--- config.mk ---
export PLATFORM = ihp-sg13g2
export DESIGN_NAME = alu_seq
export DESIGN_NICKNAME = d
export VERILOG_FILES = /design/src/rtl/alu_seq.sv
export SDC_FILE = /design/constraint.sdc
export NUM_CORES = 1
export LEC_CHECK = 0
export BUFFER_PORTS_ARGS = -buffer_cell sg13g2_buf_1
export CORE_AREA = 20 20 192 195
export DETAILED_ROUTE_END_ITERATION = 10
export DIE_AREA = 0 0 212 215
export PLACE_DENSITY = 0.83
export SYNTH_ARGS = -nofsm -noshare
export SYNTH_HDL_FRONTEND = slang
export SYNTH_SLANG_ARGS = --single-unit
--- constraint.sdc ---
create_clock -name clk -period 4.2 [get_ports clk]
set_clock_uncertainty 0.15 [all_clocks]
set_input_delay 0.42 -clock clk [delete_from_list [all_inputs] [get_ports clk]]
set_output_delay 0.42 -clock clk [all_outputs]
set_load 0.005 [all_outputs]
--- src/rtl/alu_seq.sv ---
// alu_seq: single-cycle ALU for ADD/SUB/logic/SHL, plus a multi-cycle
// shift-add unsigned multiplier (WIDTH steps, LSB of multiplier first).
// Flags and result are registered and hold until the next completion.
module alu_seq #(
    parameter int WIDTH = 16
) (
    input  logic             clk,
    input  logic             rst_n,
    input  logic [WIDTH-1:0] a,
    input  logic [WIDTH-1:0] b,
    input  logic [2:0]       op,
    input  logic             start,
    output logic             busy,
    output logic             done,
    output logic [WIDTH-1:0] result,
    output logic             carry,
    output logic             zero
);

    localparam int CW = (WIDTH > 2) ? $clog2(WIDTH) : 1;

    localparam logic [2:0] OP_ADD = 3'b000;
    localparam logic [2:0] OP_SUB = 3'b001;
    localparam logic [2:0] OP_AND = 3'b010;
    localparam logic [2:0] OP_OR  = 3'b011;
    localparam logic [2:0] OP_XOR = 3'b100;
    localparam logic [2:0] OP_NOT = 3'b101;
    localparam logic [2:0] OP_SHL = 3'b110;
    localparam logic [2:0] OP_MUL = 3'b111;

    typedef enum logic {IDLE, MUL} state_t;

    state_t               state, state_nxt;
    logic [2*WIDTH-1:0]   acc;       // product accumulator, double width
    logic [2*WIDTH-1:0]   mcand;     // multiplicand, shifted left each step
    logic [WIDTH-1:0]     mplier;    // multiplier, shifted right each step
    logic [2:0]           op_q;
    logic [CW-1:0]        cnt;

    logic [WIDTH-1:0]     alu_res;
    logic                 alu_c;
    logic [2*WIDTH-1:0]   acc_step;
    logic                 last;
    logic                 stepping;

    assign busy     = (state == MUL);
    assign stepping = (state == MUL) && (op_q == OP_MUL);
    assign last     = (cnt == CW'(WIDTH - 1));
    assign acc_step = acc + (mplier[0] ? mcand : '0);

    // single-cycle operations, evaluated straight from the input operands
    always_comb begin
        alu_res = '0;
        alu_c   = 1'b0;
        case (op)
            OP_ADD:  {alu_c, alu_res} = {1'b0, a} + {1'b0, b};
            OP_SUB:  {alu_c, alu_res} = {1'b0, a} - {1'b0, b};  // top bit is the borrow
            OP_AND:  alu_res = a & b;
            OP_OR:   alu_res = a | b;
            OP_XOR:  alu_res = a ^ b;
            OP_NOT:  alu_res = ~a;
            OP_SHL: begin
                alu_res = {a[WIDTH-2:0], 1'b0};
                alu_c   = a[WIDTH-1];
            end
            default: ;  // MUL is handled by the sequencer
        endcase
    end

    // state register
    always_ff @(posedge clk or negedge rst_n) begin
        if (!rst_n) state <= IDLE;
        else        state <= state_nxt;
    end

    // next state: only a MUL request leaves IDLE; MUL ends after the last step
    always_comb begin
        state_nxt = state;
        case (state)
            IDLE:    if (start && op == OP_MUL) state_nxt = MUL;
            MUL:     if (last) state_nxt = IDLE;
            default: state_nxt = IDLE;
        endcase
    end

    // operand latch, multiply steps and registered outputs
    always_ff @(posedge clk or negedge rst_n) begin
        if (!rst_n) begin
            acc    <= '0;
            mcand  <= '0;
            mplier <= '0;
            op_q   <= '0;
            cnt    <= '0;
            done   <= 1'b0;
            result <= '0;
            carry  <= 1'b0;
            zero   <= 1'b0;
        end else begin
            done <= 1'b0;
            case (state)
                IDLE: begin
                    if (start) begin
                        mcand  <= {{WIDTH{1'b0}}, a};
                        mplier <= b;
                        op_q   <= op;
                        acc    <= '0;
                        cnt    <= '0;
                        if (op != OP_MUL) begin
                            result <= alu_res;
                            carry  <= alu_c;
                            zero   <= (alu_res == '0);
                            done   <= 1'b1;
                        end
                    end
                end
                MUL: begin
                    // start is deliberately not looked at here
                    if (stepping) begin
                        acc    <= acc_step;
                        mcand  <= mcand << 1;
                        mplier <= mplier >> 1;
                        cnt    <= cnt + CW'(1);
                        if (last) begin
                            result <= acc_step[WIDTH-1:0];
                            carry  <= |acc_step[2*WIDTH-1:WIDTH];
                            zero   <= (acc_step[WIDTH-1:0] == '0);
                            done   <= 1'b1;
                        end
                    end
                end
                default: ;
            endcase
        end
    end

endmodule

==> results of run 1 <==
layer usage:
metal / up-vias / GRT usage / routed length [um]
Metal1: 5590 / - / -
Metal2: 5096 / 0.290 / 19000
Metal3: 477 / 0.187 / 18200
Metal4: 2 / 0.00119 / 2450
Metal5: - / 0 / 15
Yosys cell counts, types with 6 or more instances:
cell,instances
a21oi_1,146
and3_1,8
nand2_1,187
nor4_1,11
nand3b_1,6
and4_1,6
inv_1,72
nand4_1,20
xnor2_1,45
xor2_1,33
nand3_1,84
buf_2,23
mux2_1,13
dfrbpq_1,107
a22oi_1,33
and2_1,26
buf_1,139
o21ai_1,240
or2_1,24
a21o_1,31
or4_1,6
nor2b_1,46
nand2b_1,31
nor3_1,39
or3_1,7
a221oi_1,45
nor2_1,123
power by group through the flow:
stage | registers (W) | logic, W | clock network [W]
floorplan | 0.00203 | 0.00158 | 0
global placement | 0.00220 | 0.00179 | 0
detailed placement | 0.00221 | 0.00185 | 0
CTS | 0.00220 | 0.00186 | 0.000880
global route | 0.00224 | 0.00210 | 0.000918
finish | 0.00220 | 0.00189 | 0.000874
area by class of cell:
| class | count | area share |
|---|---|---|
| sequential | 107 | 0.268 |
| timing repair buffer | 216 | 0.0800 |
| inverter | 72 | 0.0200 |
| clock buffer | 17 | 0.0382 |
| clock inverter | 5 | 0.00139 |
| multi-input combinational | 1213 | 0.593 |
cells by family after synthesis:
| logic type | Yosys count | share of synthesized area |
|---|---|---|
| mux | 13 | 0.0126 |
| flops | 107 | 0.281 |
| compound gates | 496 | 0.264 |
| xor+xnor | 78 | 0.0607 |
| buf+inv | 244 | 0.0965 |
| simple gates | 626 | 0.285 |
worst max-delay path, delay by kind of cell (launching register included):
kind / cells / cell delay [ns]
and+or+nand+nor: 8 / 1.11
AOI/OAI and AO/OA: 10 / 1.60
buffers and inverters: 3 / 0.47
DFF: 1 / 0.22
state kept, by name, summed over array words and instances, names as in the netlist:
| register | cells |
|---|---|
| cnt | 4 |
| acc | 32 |
| done | 1 |
| op_q | 3 |
| busy | 1 |
| mcand | 32 |
| carry | 1 |
| mplier | 16 |
| zero | 1 |
| result | 16 |
worst min-delay path by stage:
stage,from,end,slack (ns),depth (start not counted)
after floorplan,mplier[1],mplier[1],0.11,2
after global placement,result[9],result[9],0.12,2
after detailed placement,result[12],result[12],0.13,2
after CTS,result[12],result[12],0.14,2
after global routing,mplier[4],mplier[4],0.15,2
final,result[11],result[11],0.13,2
stage by stage:
stage           util  instances  setup slack, ns  hold slack [ns]  cell area, sq um
2_1_floorplan      -       1564             1.23            0.113             18700
3_3_place_gp   0.644       1608            0.757            0.120             18800
3_5_place_dp   0.644       1608            0.582            0.127             18800
4_1_cts        0.670       1630            0.566            0.136             19600
5_1_grt        0.670       1630            0.223            0.149             19600
6_report       0.670       1630            0.513            0.131             19600
==> out/qor.csv, run 1 <==
metric;value;unit
status;finished, violations left;
violated checks;fanout limit;
CTS clock-pin slew for the worst setup and hold paths;0.03;ns
Core Area;29200;sq um
CTS root buf;buf_8;
routed vias;11200;
share of the synthesized area in the top cell type;0.281;
area leader, netlist;dfrbpq_1;
CTS Sinks;107;
critical path launch point type;flop;
commonest non-fill, non-tap cell in the layout;o21ai_1;
peak supply drop;6050;uV
nets@finish;1665;
final WL;39600;um
crit path DAT;3.72;ns
htree depth;4;
Resized Gates After CTS;0;
Worst Path Class, Setup;reg2reg;
CP max stage cell;a221oi_1;
Sequential Area;5240;sq um
leak pwr;695;nW
drt first pass iters;5;
Gate Count Post-Synth;1564;
fraction of layout cells with a size suffix above 1;0.0123;
worst-path fanout max;8;
die area;45600;sq um
initial core utilization;0.638;
Chip Width;212;um
Fill cells;1531;
# rows;45;
final max-slew violation count;0;
WP data required;4.23;ns
sequential power share;0.444;
DIE HEIGHT;215;um
initial antenna violation count;0;
most frequent CP cell;a221oi_1;
RR Endpoint;carry;
slew margin rel.;0.822;
Yosys reg bits;107;
I/O pins;58;
Max Fclk;271;MHz
Clk pwr share;0.176;
Antenna Cells;0;
Final Power;0.00497;W
r2r worst-path depth;21;
syn avg cell area;11.9;sq um
average wire per standard cell;24.3;um
Tmin final;3.69;ns
number of global-route vias before repair;10600;
Critical Path Max Stage Delay;0.29;ns
CP Launch Point;mplier[0];
post-detail-place hpwl;31100;um
Netlist Area Pre-Place;18700;sq um
warnings from Yosys;1;
drt first-iter violations;956;
final hold vios;0;
pin count of the biggest net entering global routing;17;
worst skew pair latency;0.31;ns
GPL Wtd Cong;0.518;
most frequent cells in the layout;o21ai_1 (240), buf_1 (216), nand2_1 (187), a21oi_1 (146), nor2_1 (123);
combined area of the multi-input logic cells;11600;sq um
Combinational Power Share;0.380;
number of max-cap violations;0;
setup TNS;0;ns
drt drc;0;
Overall Global Routing Usage;0.117;
final setup fails;0;
Post-Syn Nets;1602;
CP endpoint kind;flop;
crit path to;carry;
post-synthesis sequential area ratio;0.281;
CTS Hold Bufs;0;
Worst Hold Class;reg2reg;
R2R Setup Slk;0.51;ns
ranking of synthesized cells by area;dfrbpq_1 (28%), o21ai_1 (12%), nand2_1 (7.3%), a21oi_1 (7.1%), buf_1 (5.4%);
Vias per Instance;6.85;
clk buf depth;2;
Area Growth Syn to Fin;5.02;%
Final ANT Viol Nets;0;
port bufs;57;
Congestion Overflow GR;0;
Worst R2R Start;mplier[0];
# Taps;0;
CP Cell Sequence;buf_1 > buf_1 > buf_1 > nand2_1 > or4_1 > nand3_1 > nand4_1 > a221oi_1 > a21o_1 > nand3_1 > a221oi_1 > or3_1 > a221oi_1 > a21oi_1 > nor4_1 > o21ai_1 > a21o_1 > o21ai_1 > a221oi_1 > or4_1 > o21ai_1;
pwr/cell area;254;nW/um^2
Internal Power;0.00320;W
final critical-path share of the clock period;0.878;
cts bufs inserted;17;
RSZ-0062 raised after global routing;false;
global-route wire length before repair;64200;um
switching power;0.00176;W
CTS tree;built;
top_reg_cell synth;dfrbpq_1;
max-fanout violation count;1;
Post-CTS Setup Repair Bufs;0;
Tightest Pin Transition;0.446;ns
post-synthesis cell type count;32;
sw frac;0.355;
Note: power is estimated with default switching activity, not from simulation.
==> run 2, diff against run 1 <==
--- a/config.mk
+++ b/config.mk
@@ -7,6 +7,7 @@
 export LEC_CHECK = 0
 export BUFFER_PORTS_ARGS = -buffer_cell sg13g2_buf_1
 export CORE_AREA = 20 20 192 195
+export CTS_BUF_LIST = sg13g2_buf_16
 export DETAILED_ROUTE_END_ITERATION = 10
 export DIE_AREA = 0 0 212 215
 export PLACE_DENSITY = 0.83
==> out/qor.csv, run 2 (synthesis results as in run 1) <==
metric;value;unit;change
number of max-cap violations;0;;unchanged
htree depth;4;;unchanged
Critical Path Max Stage Delay;0.29;ns;about the same
worst-path fanout max;8;;unchanged
initial core utilization;0.638;;unchanged
drt first pass iters;5;;unchanged
crit path DAT;3.62;ns;was 3.72 ns
pin count of the biggest net entering global routing;17;;unchanged
largest registers;acc (32), mcand (32);;unchanged
CP endpoint kind;flop;;unchanged
violated checks;fanout limit;;unchanged
most frequent CP cell;a221oi_1;;unchanged
leak pwr;695;nW;about the same
slew margin rel.;0.822;;about the same
Max Fclk;273;MHz;was 271 MHz
most frequent cells in the layout;o21ai_1 (240), buf_1 (216), nand2_1 (187), a21oi_1 (146), nor2_1 (123);;unchanged
Congestion Overflow GR;0;;unchanged
status;finished, violations left;;unchanged
cts bufs inserted;17;;unchanged
Vias per Instance;6.83;;was 6.85
Overall Global Routing Usage;0.116;;was 0.117
I/O pins;58;;unchanged
Chip Width;212;um;unchanged
CP Cell Sequence;buf_1 > buf_1 > buf_1 > nand2_1 > or4_1 > nand3_1 > nand4_1 > a221oi_1 > a21o_1 > nand3_1 > a221oi_1 > or3_1 > a221oi_1 > a21oi_1 > nor4_1 > o21ai_1 > a21o_1 > o21ai_1 > a221oi_1 > or4_1 > o21ai_1;;unchanged
WP data required;4.15;ns;was 4.23 ns
global-route wire length before repair;64200;um;about the same
Internal Power;0.00322;W;was 0.00320 W
routed vias;11100;;was 11200
number of global-route vias before repair;10600;;about the same
DIE HEIGHT;215;um;unchanged
fraction of layout cells with a size suffix above 1;0.0123;;unchanged
# rows;45;;unchanged
Resized Gates After CTS;0;;unchanged
routed wl Metal3;18200;um;about the same
Worst Path Class, Setup;reg2reg;;unchanged
die area;45600;sq um;unchanged
nets@finish;1665;;unchanged
CTS root buf;buf_16;;was buf_8
sequential power share;0.442;;was 0.444
drt first-iter violations;921;;was 956
clk buf depth;2;;unchanged
final critical-path share of the clock period;0.873;;was 0.878
Combinational Power Share;0.379;;was 0.380
# Taps;0;;unchanged
r2r worst-path depth;21;;unchanged
average wire per standard cell;24.3;um;about the same
CP max stage cell;a221oi_1;;unchanged
critical path launch point type;flop;;unchanged
GPL Wtd Cong;0.518;;unchanged
Worst Hold Class;reg2reg;;unchanged
hold path depth;2;;unchanged
setup TNS;0;ns;unchanged
Clk pwr share;0.178;;was 0.176
worst skew pair latency;0.22;ns;was 0.31 ns
switching power;0.00177;W;was 0.00176 W
port bufs;57;;unchanged
wire length on Metal2;18900;um;was 19000 um
Post-CTS Setup Repair Bufs;0;;unchanged
CTS Hold Bufs;0;;unchanged
peak supply drop;6220;uV;was 6050 uV
Tightest Pin Transition;0.447;ns;was 0.446 ns
CP Launch Point;mplier[0];;unchanged
final hold vios;0;;unchanged
final WL;39500;um;was 39600 um
commonest non-fill, non-tap cell in the layout;o21ai_1;;unchanged
Core Area;29200;sq um;unchanged
CTS clock-pin slew for the worst setup and hold paths;0.03;ns;about the same
pwr/cell area;254;nW/um^2;about the same
CTS tree;built;;unchanged
Metal4 WL;2410;um;was 2450 um
post-detail-place hpwl;31100;um;unchanged
drt drc;0;;unchanged
Antenna Cells;0;;unchanged
Worst R2R Start;mplier[0];;unchanged
Tmin final;3.67;ns;was 3.69 ns
Util after Layout;0.671;;was 0.670
Final ANT Viol Nets;0;;unchanged
sw frac;0.354;;was 0.355
CTS Sinks;107;;unchanged
initial antenna violation count;0;;unchanged
final max-slew violation count;0;;unchanged
max-fanout violation count;1;;unchanged
Hold Startpoint;result[4];;was result[11]
RSZ-0062 raised after global routing;false;;unchanged
final setup fails;0;;unchanged
Area Growth Syn to Fin;5.13;%;was 5.02%
run 2: through the flow:
step	instances	hold slack [ns]	power (W)	instance area (sq um)	setup slack (ns)
final	1630	0.130	0.00498	19600	0.534
after global routing	1630	0.148	0.00527	19600	0.236
after CTS	1630	0.135	0.00496	19600	0.566
after detailed placement	1608	0.127	0.00405	18800	0.582
after global placement	1608	0.120	0.00399	18800	0.757
after floorplan	1564	0.113	0.00361	18700	1.23
run 2: worst max-delay path, delay by kind of cell (launching register included):
family | cells | cell delay (ns)
AND/OR/NAND/NOR | 8 | 1.11
flip-flops | 1 | 0.21
buffers and inverters | 3 | 0.47
AO/OA/AOI/OAI | 10 | 1.59
run 2: worst paths after layout:
check / to / slack (ns)
setup / recovery: carry / 0.53
hold / removal: result[4] / 0.13
setup reg to reg: carry / 0.53
hold reg to reg: result[4] / 0.13
max in group asynchronous: result[0] / 2.51
min in group asynchronous: acc[20] / 0.33
run 2: area by class of cell:
cell class	count	area, sq um
fillers	1526	9610
flip-flops and latches	107	5240
repair buffers	216	1570
multi-input cells	1213	11600
inverters	72	392
clock buffers	17	771
clock inverters	5	27.2
run 2: layer usage:
| layer | up-vias | GRT usage | share of wire |
|---|---|---|---|
| Metal5 | - | 0 | 0.0010 |
| Metal4 | 10 | 0.00109 | 0.061 |
| Metal3 | 459 | 0.188 | 0.46 |
| Metal2 | 5088 | 0.289 | 0.48 |
| Metal1 | 5584 | - | - |
run 2: power by group through the flow:
stage | logic, W | clock network, W | registers, W
after floorplan | 0.00158 | 0 | 0.00203
after global placement | 0.00179 | 0 | 0.00220
after detailed placement | 0.00185 | 0 | 0.00221
after CTS | 0.00186 | 0.000892 | 0.00220
after global routing | 0.00210 | 0.000929 | 0.00224
final | 0.00189 | 0.000889 | 0.00221
==> run 3, diff against run 2 <==
--- a/config.mk
+++ b/config.mk
@@ -6,11 +6,12 @@
 export NUM_CORES = 1
 export LEC_CHECK = 0
 export BUFFER_PORTS_ARGS = -buffer_cell sg13g2_buf_1
-export CORE_AREA = 20 20 192 195
+export CORE_AREA = 20 20 206 209
 export CTS_BUF_LIST = sg13g2_buf_16
 export DETAILED_ROUTE_END_ITERATION = 10
-export DIE_AREA = 0 0 212 215
-export PLACE_DENSITY = 0.83
+export DIE_AREA = 0 0 226 229
+export PLACE_DENSITY = 0.72
+export RECOVER_POWER = 50
 export SYNTH_ARGS = -nofsm -noshare
 export SYNTH_HDL_FRONTEND = slang
 export SYNTH_SLANG_ARGS = --single-unit
==> out/qor.csv, run 3 (synthesis results as in run 1) <==
metric;value;unit;change
Tightest Pin Transition;0.400;ns;was 0.447 ns
max-fanout violation count;1;;unchanged
Metal3 Use GR;0.167;;was 0.188
sequential power share;0.442;;about the same
Tmin final;3.68;ns;was 3.67 ns
average wire per standard cell;24.7;um;was 24.3 um
htree depth;4;;unchanged
GRT Metal2 Usage;0.253;;was 0.289
r2r worst-path depth;20;;was 21
# rows;49;;was 45
Core Area;34400;sq um;was 29200 sq um
Hold Startpoint;result[5];;was result[4]
Util after Layout;0.569;;was 0.671
drt first-iter violations;750;;was 921
Fill cells;2040;;was 1526
critical path launch point type;flop;;unchanged
R2R Setup Slk;0.52;ns;was 0.53 ns
number of global-route vias before repair;10600;;about the same
routed vias;11000;;was 11100
crit path DAT;3.65;ns;was 3.62 ns
Final WS setup;0.525;ns;was 0.534 ns
final hold vios;0;;unchanged
CTS clock-pin slew for the worst setup and hold paths;0.03;ns;about the same
worst skew pair latency;0.24;ns;was 0.22 ns
hold path depth;2;;unchanged
pwr/cell area;254;nW/um^2;about the same
Chip Width;226;um;was 212 um
GRT Metal4 Usage;0.000258;;was 0.00109
leak pwr;997;nW;was 695 nW
Resized Gates After CTS;0;;unchanged
Max Fclk;272;MHz;was 273 MHz
Final ANT Viol Nets;0;;unchanged
final max-slew violation count;0;;unchanged
CTS Hold Bufs;0;;unchanged
Post-CTS Setup Repair Bufs;0;;unchanged
Internal Power;0.00321;W;was 0.00322 W
global-route wire length before repair;64500;um;was 64200 um
RR Endpoint;acc[31];;was carry
CTS tree;built;;unchanged
switching power;0.00176;W;was 0.00177 W
Area Growth Syn to Fin;5.02;%;was 5.13%
most frequent cells in the layout;o21ai_1 (240), buf_1 (213), nand2_1 (187), a21oi_1 (146), nor2_1 (123);;was o21ai_1 (240), buf_1 (216), nand2_1 (187), a21oi_1 (146), nor2_1 (123)
peak supply drop;6270;uV;was 6220 uV
cts bufs inserted;17;;unchanged
CTS Sinks;107;;unchanged
fraction of layout cells with a size suffix above 1;0.0123;;about the same
largest registers;acc (32), mcand (32);;unchanged
worst-path fanout max;8;;unchanged
pre-CTS setup slack;0.639;ns;was 0.582 ns
Worst R2R Start;mplier[0];;unchanged
combined area of the multi-input logic cells;11600;sq um;unchanged
CP Cell Sequence;buf_1 > buf_1 > buf_1 > nand4_1 > nand3_1 > nand4_1 > a221oi_1 > a21o_1 > nand3_1 > a221oi_1 > or3_1 > a221oi_1 > a21oi_1 > or4_1 > a21o_1 > o21ai_1 > a21oi_1 > o21ai_1 > nor2_1 > mux2_1;;was buf_1 > buf_1 > buf_1 > nand2_1 > or4_1 > nand3_1 > nand4_1 > a221oi_1 > a21o_1 > nand3_1 > a221oi_1 > or3_1 > a221oi_1 > a21oi_1 > nor4_1 > o21ai_1 > a21o_1 > o21ai_1 > a221oi_1 > or4_1 > o21ai_1
pin count of the biggest net entering global routing;17;;unchanged
GPL Wtd Cong;0.513;;was 0.518
post-detail-place hpwl;31500;um;was 31100 um
Combinational Power Share;0.379;;about the same
WP data required;4.17;ns;was 4.15 ns
drt first pass iters;4;;was 5
slew margin rel.;0.840;;was 0.822
Vias per Instance;6.79;;was 6.83
final critical-path share of the clock period;0.875;;was 0.873
sw frac;0.354;;about the same
initial antenna violation count;0;;unchanged
DIE HEIGHT;229;um;was 215 um
Sequential Area;5240;sq um;unchanged
commonest non-fill, non-tap cell in the layout;o21ai_1;;unchanged
# Taps;0;;unchanged
I/O pins;58;;unchanged
final setup fails;0;;unchanged
Congestion Overflow GR;0;;unchanged
status;finished, violations left;;unchanged
CTS root buf;buf_16;;unchanged
Overall Global Routing Usage;0.103;;was 0.116
CP max stage cell;a221oi_1;;unchanged
Clk pwr share;0.179;;was 0.178
Critical Path Max Stage Delay;0.31;ns;was 0.29 ns
nets@finish;1662;;was 1665
hold-critical path endpoint;result[5];;was result[4]
final WL;40100;um;was 39500 um
Worst Hold Class;reg2reg;;unchanged
Worst Path Class, Setup;reg2reg;;unchanged
CP endpoint kind;flop;;unchanged
clk buf depth;2;;unchanged
drt drc;0;;unchanged
number of max-cap violations;0;;unchanged
port bufs;57;;unchanged
CP Launch Point;mplier[0];;unchanged
RSZ-0062 raised after global routing;false;;unchanged
violated checks;fanout limit;;unchanged
setup TNS;0;ns;unchanged
die area;51800;sq um;was 45600 sq um
Antenna Cells;0;;unchanged
initial core utilization;0.542;;was 0.638
GR peak layer;Metal2;;unchanged
-- run 3: cell count changes in the layout (fill, tap and decap cells not counted) --
| cell | before | now |
|---|---|---|
| buf_1 | 216 | 213 |
-- run 3: worst max-delay path by stage --
stage	endpoint	slack, ns
after detailed placement	acc[31]	0.64
after global routing	acc[31]	0.33
after CTS	acc[31]	0.62
after global placement	carry	0.75
after floorplan	carry	1.23
final	acc[31]	0.52
-- run 3: area by class of cell --
type | count | share of cell area
timing repair buffer | 213 | 0.0789
sequential | 107 | 0.268
clock inverter | 5 | 0.00139
inverter | 72 | 0.0200
clock buffer | 17 | 0.0394
multi-input combinational | 1213 | 0.593
-- run 3: routing by layer --
layer / share of wire / wire length (um)
Metal2: 0.48 / 19400
Metal5: 0.0011 / 44
Metal3: 0.47 / 18700
Metal4: 0.049 / 1970
-- run 3: metrics by stage --
| stage | hold WS [ns] | cell area (sq um) | instances | power (W) |
|---|---|---|---|---|
| floorplan | 0.113 | 18700 | 1564 | 0.00361 |
| global placement | 0.120 | 18800 | 1605 | 0.00403 |
| detailed placement | 0.124 | 18800 | 1605 | 0.00407 |
| CTS | 0.132 | 19600 | 1627 | 0.00497 |
| global route | 0.124 | 19600 | 1627 | 0.00529 |
| finish | 0.129 | 19600 | 1627 | 0.00498 |
-- run 3: worst max-delay path, delay by kind of cell (launching register included) --
kind            cells  cell delay [ns]
compound gates      9             1.49
flops               1             0.25
simple gates        7             0.98
mux                 1             0.17
buf+inv             3             0.54
-- run 3: power by group through the flow --
stage               registers (W)  logic (W)  clock network (W)
floorplan                 0.00203    0.00158                  0
global placement          0.00220    0.00183                  0
detailed placement        0.00221    0.00186                  0
CTS                       0.00220    0.00187           0.000901
global route              0.00224    0.00210           0.000944
finish                    0.00220    0.00189           0.000889
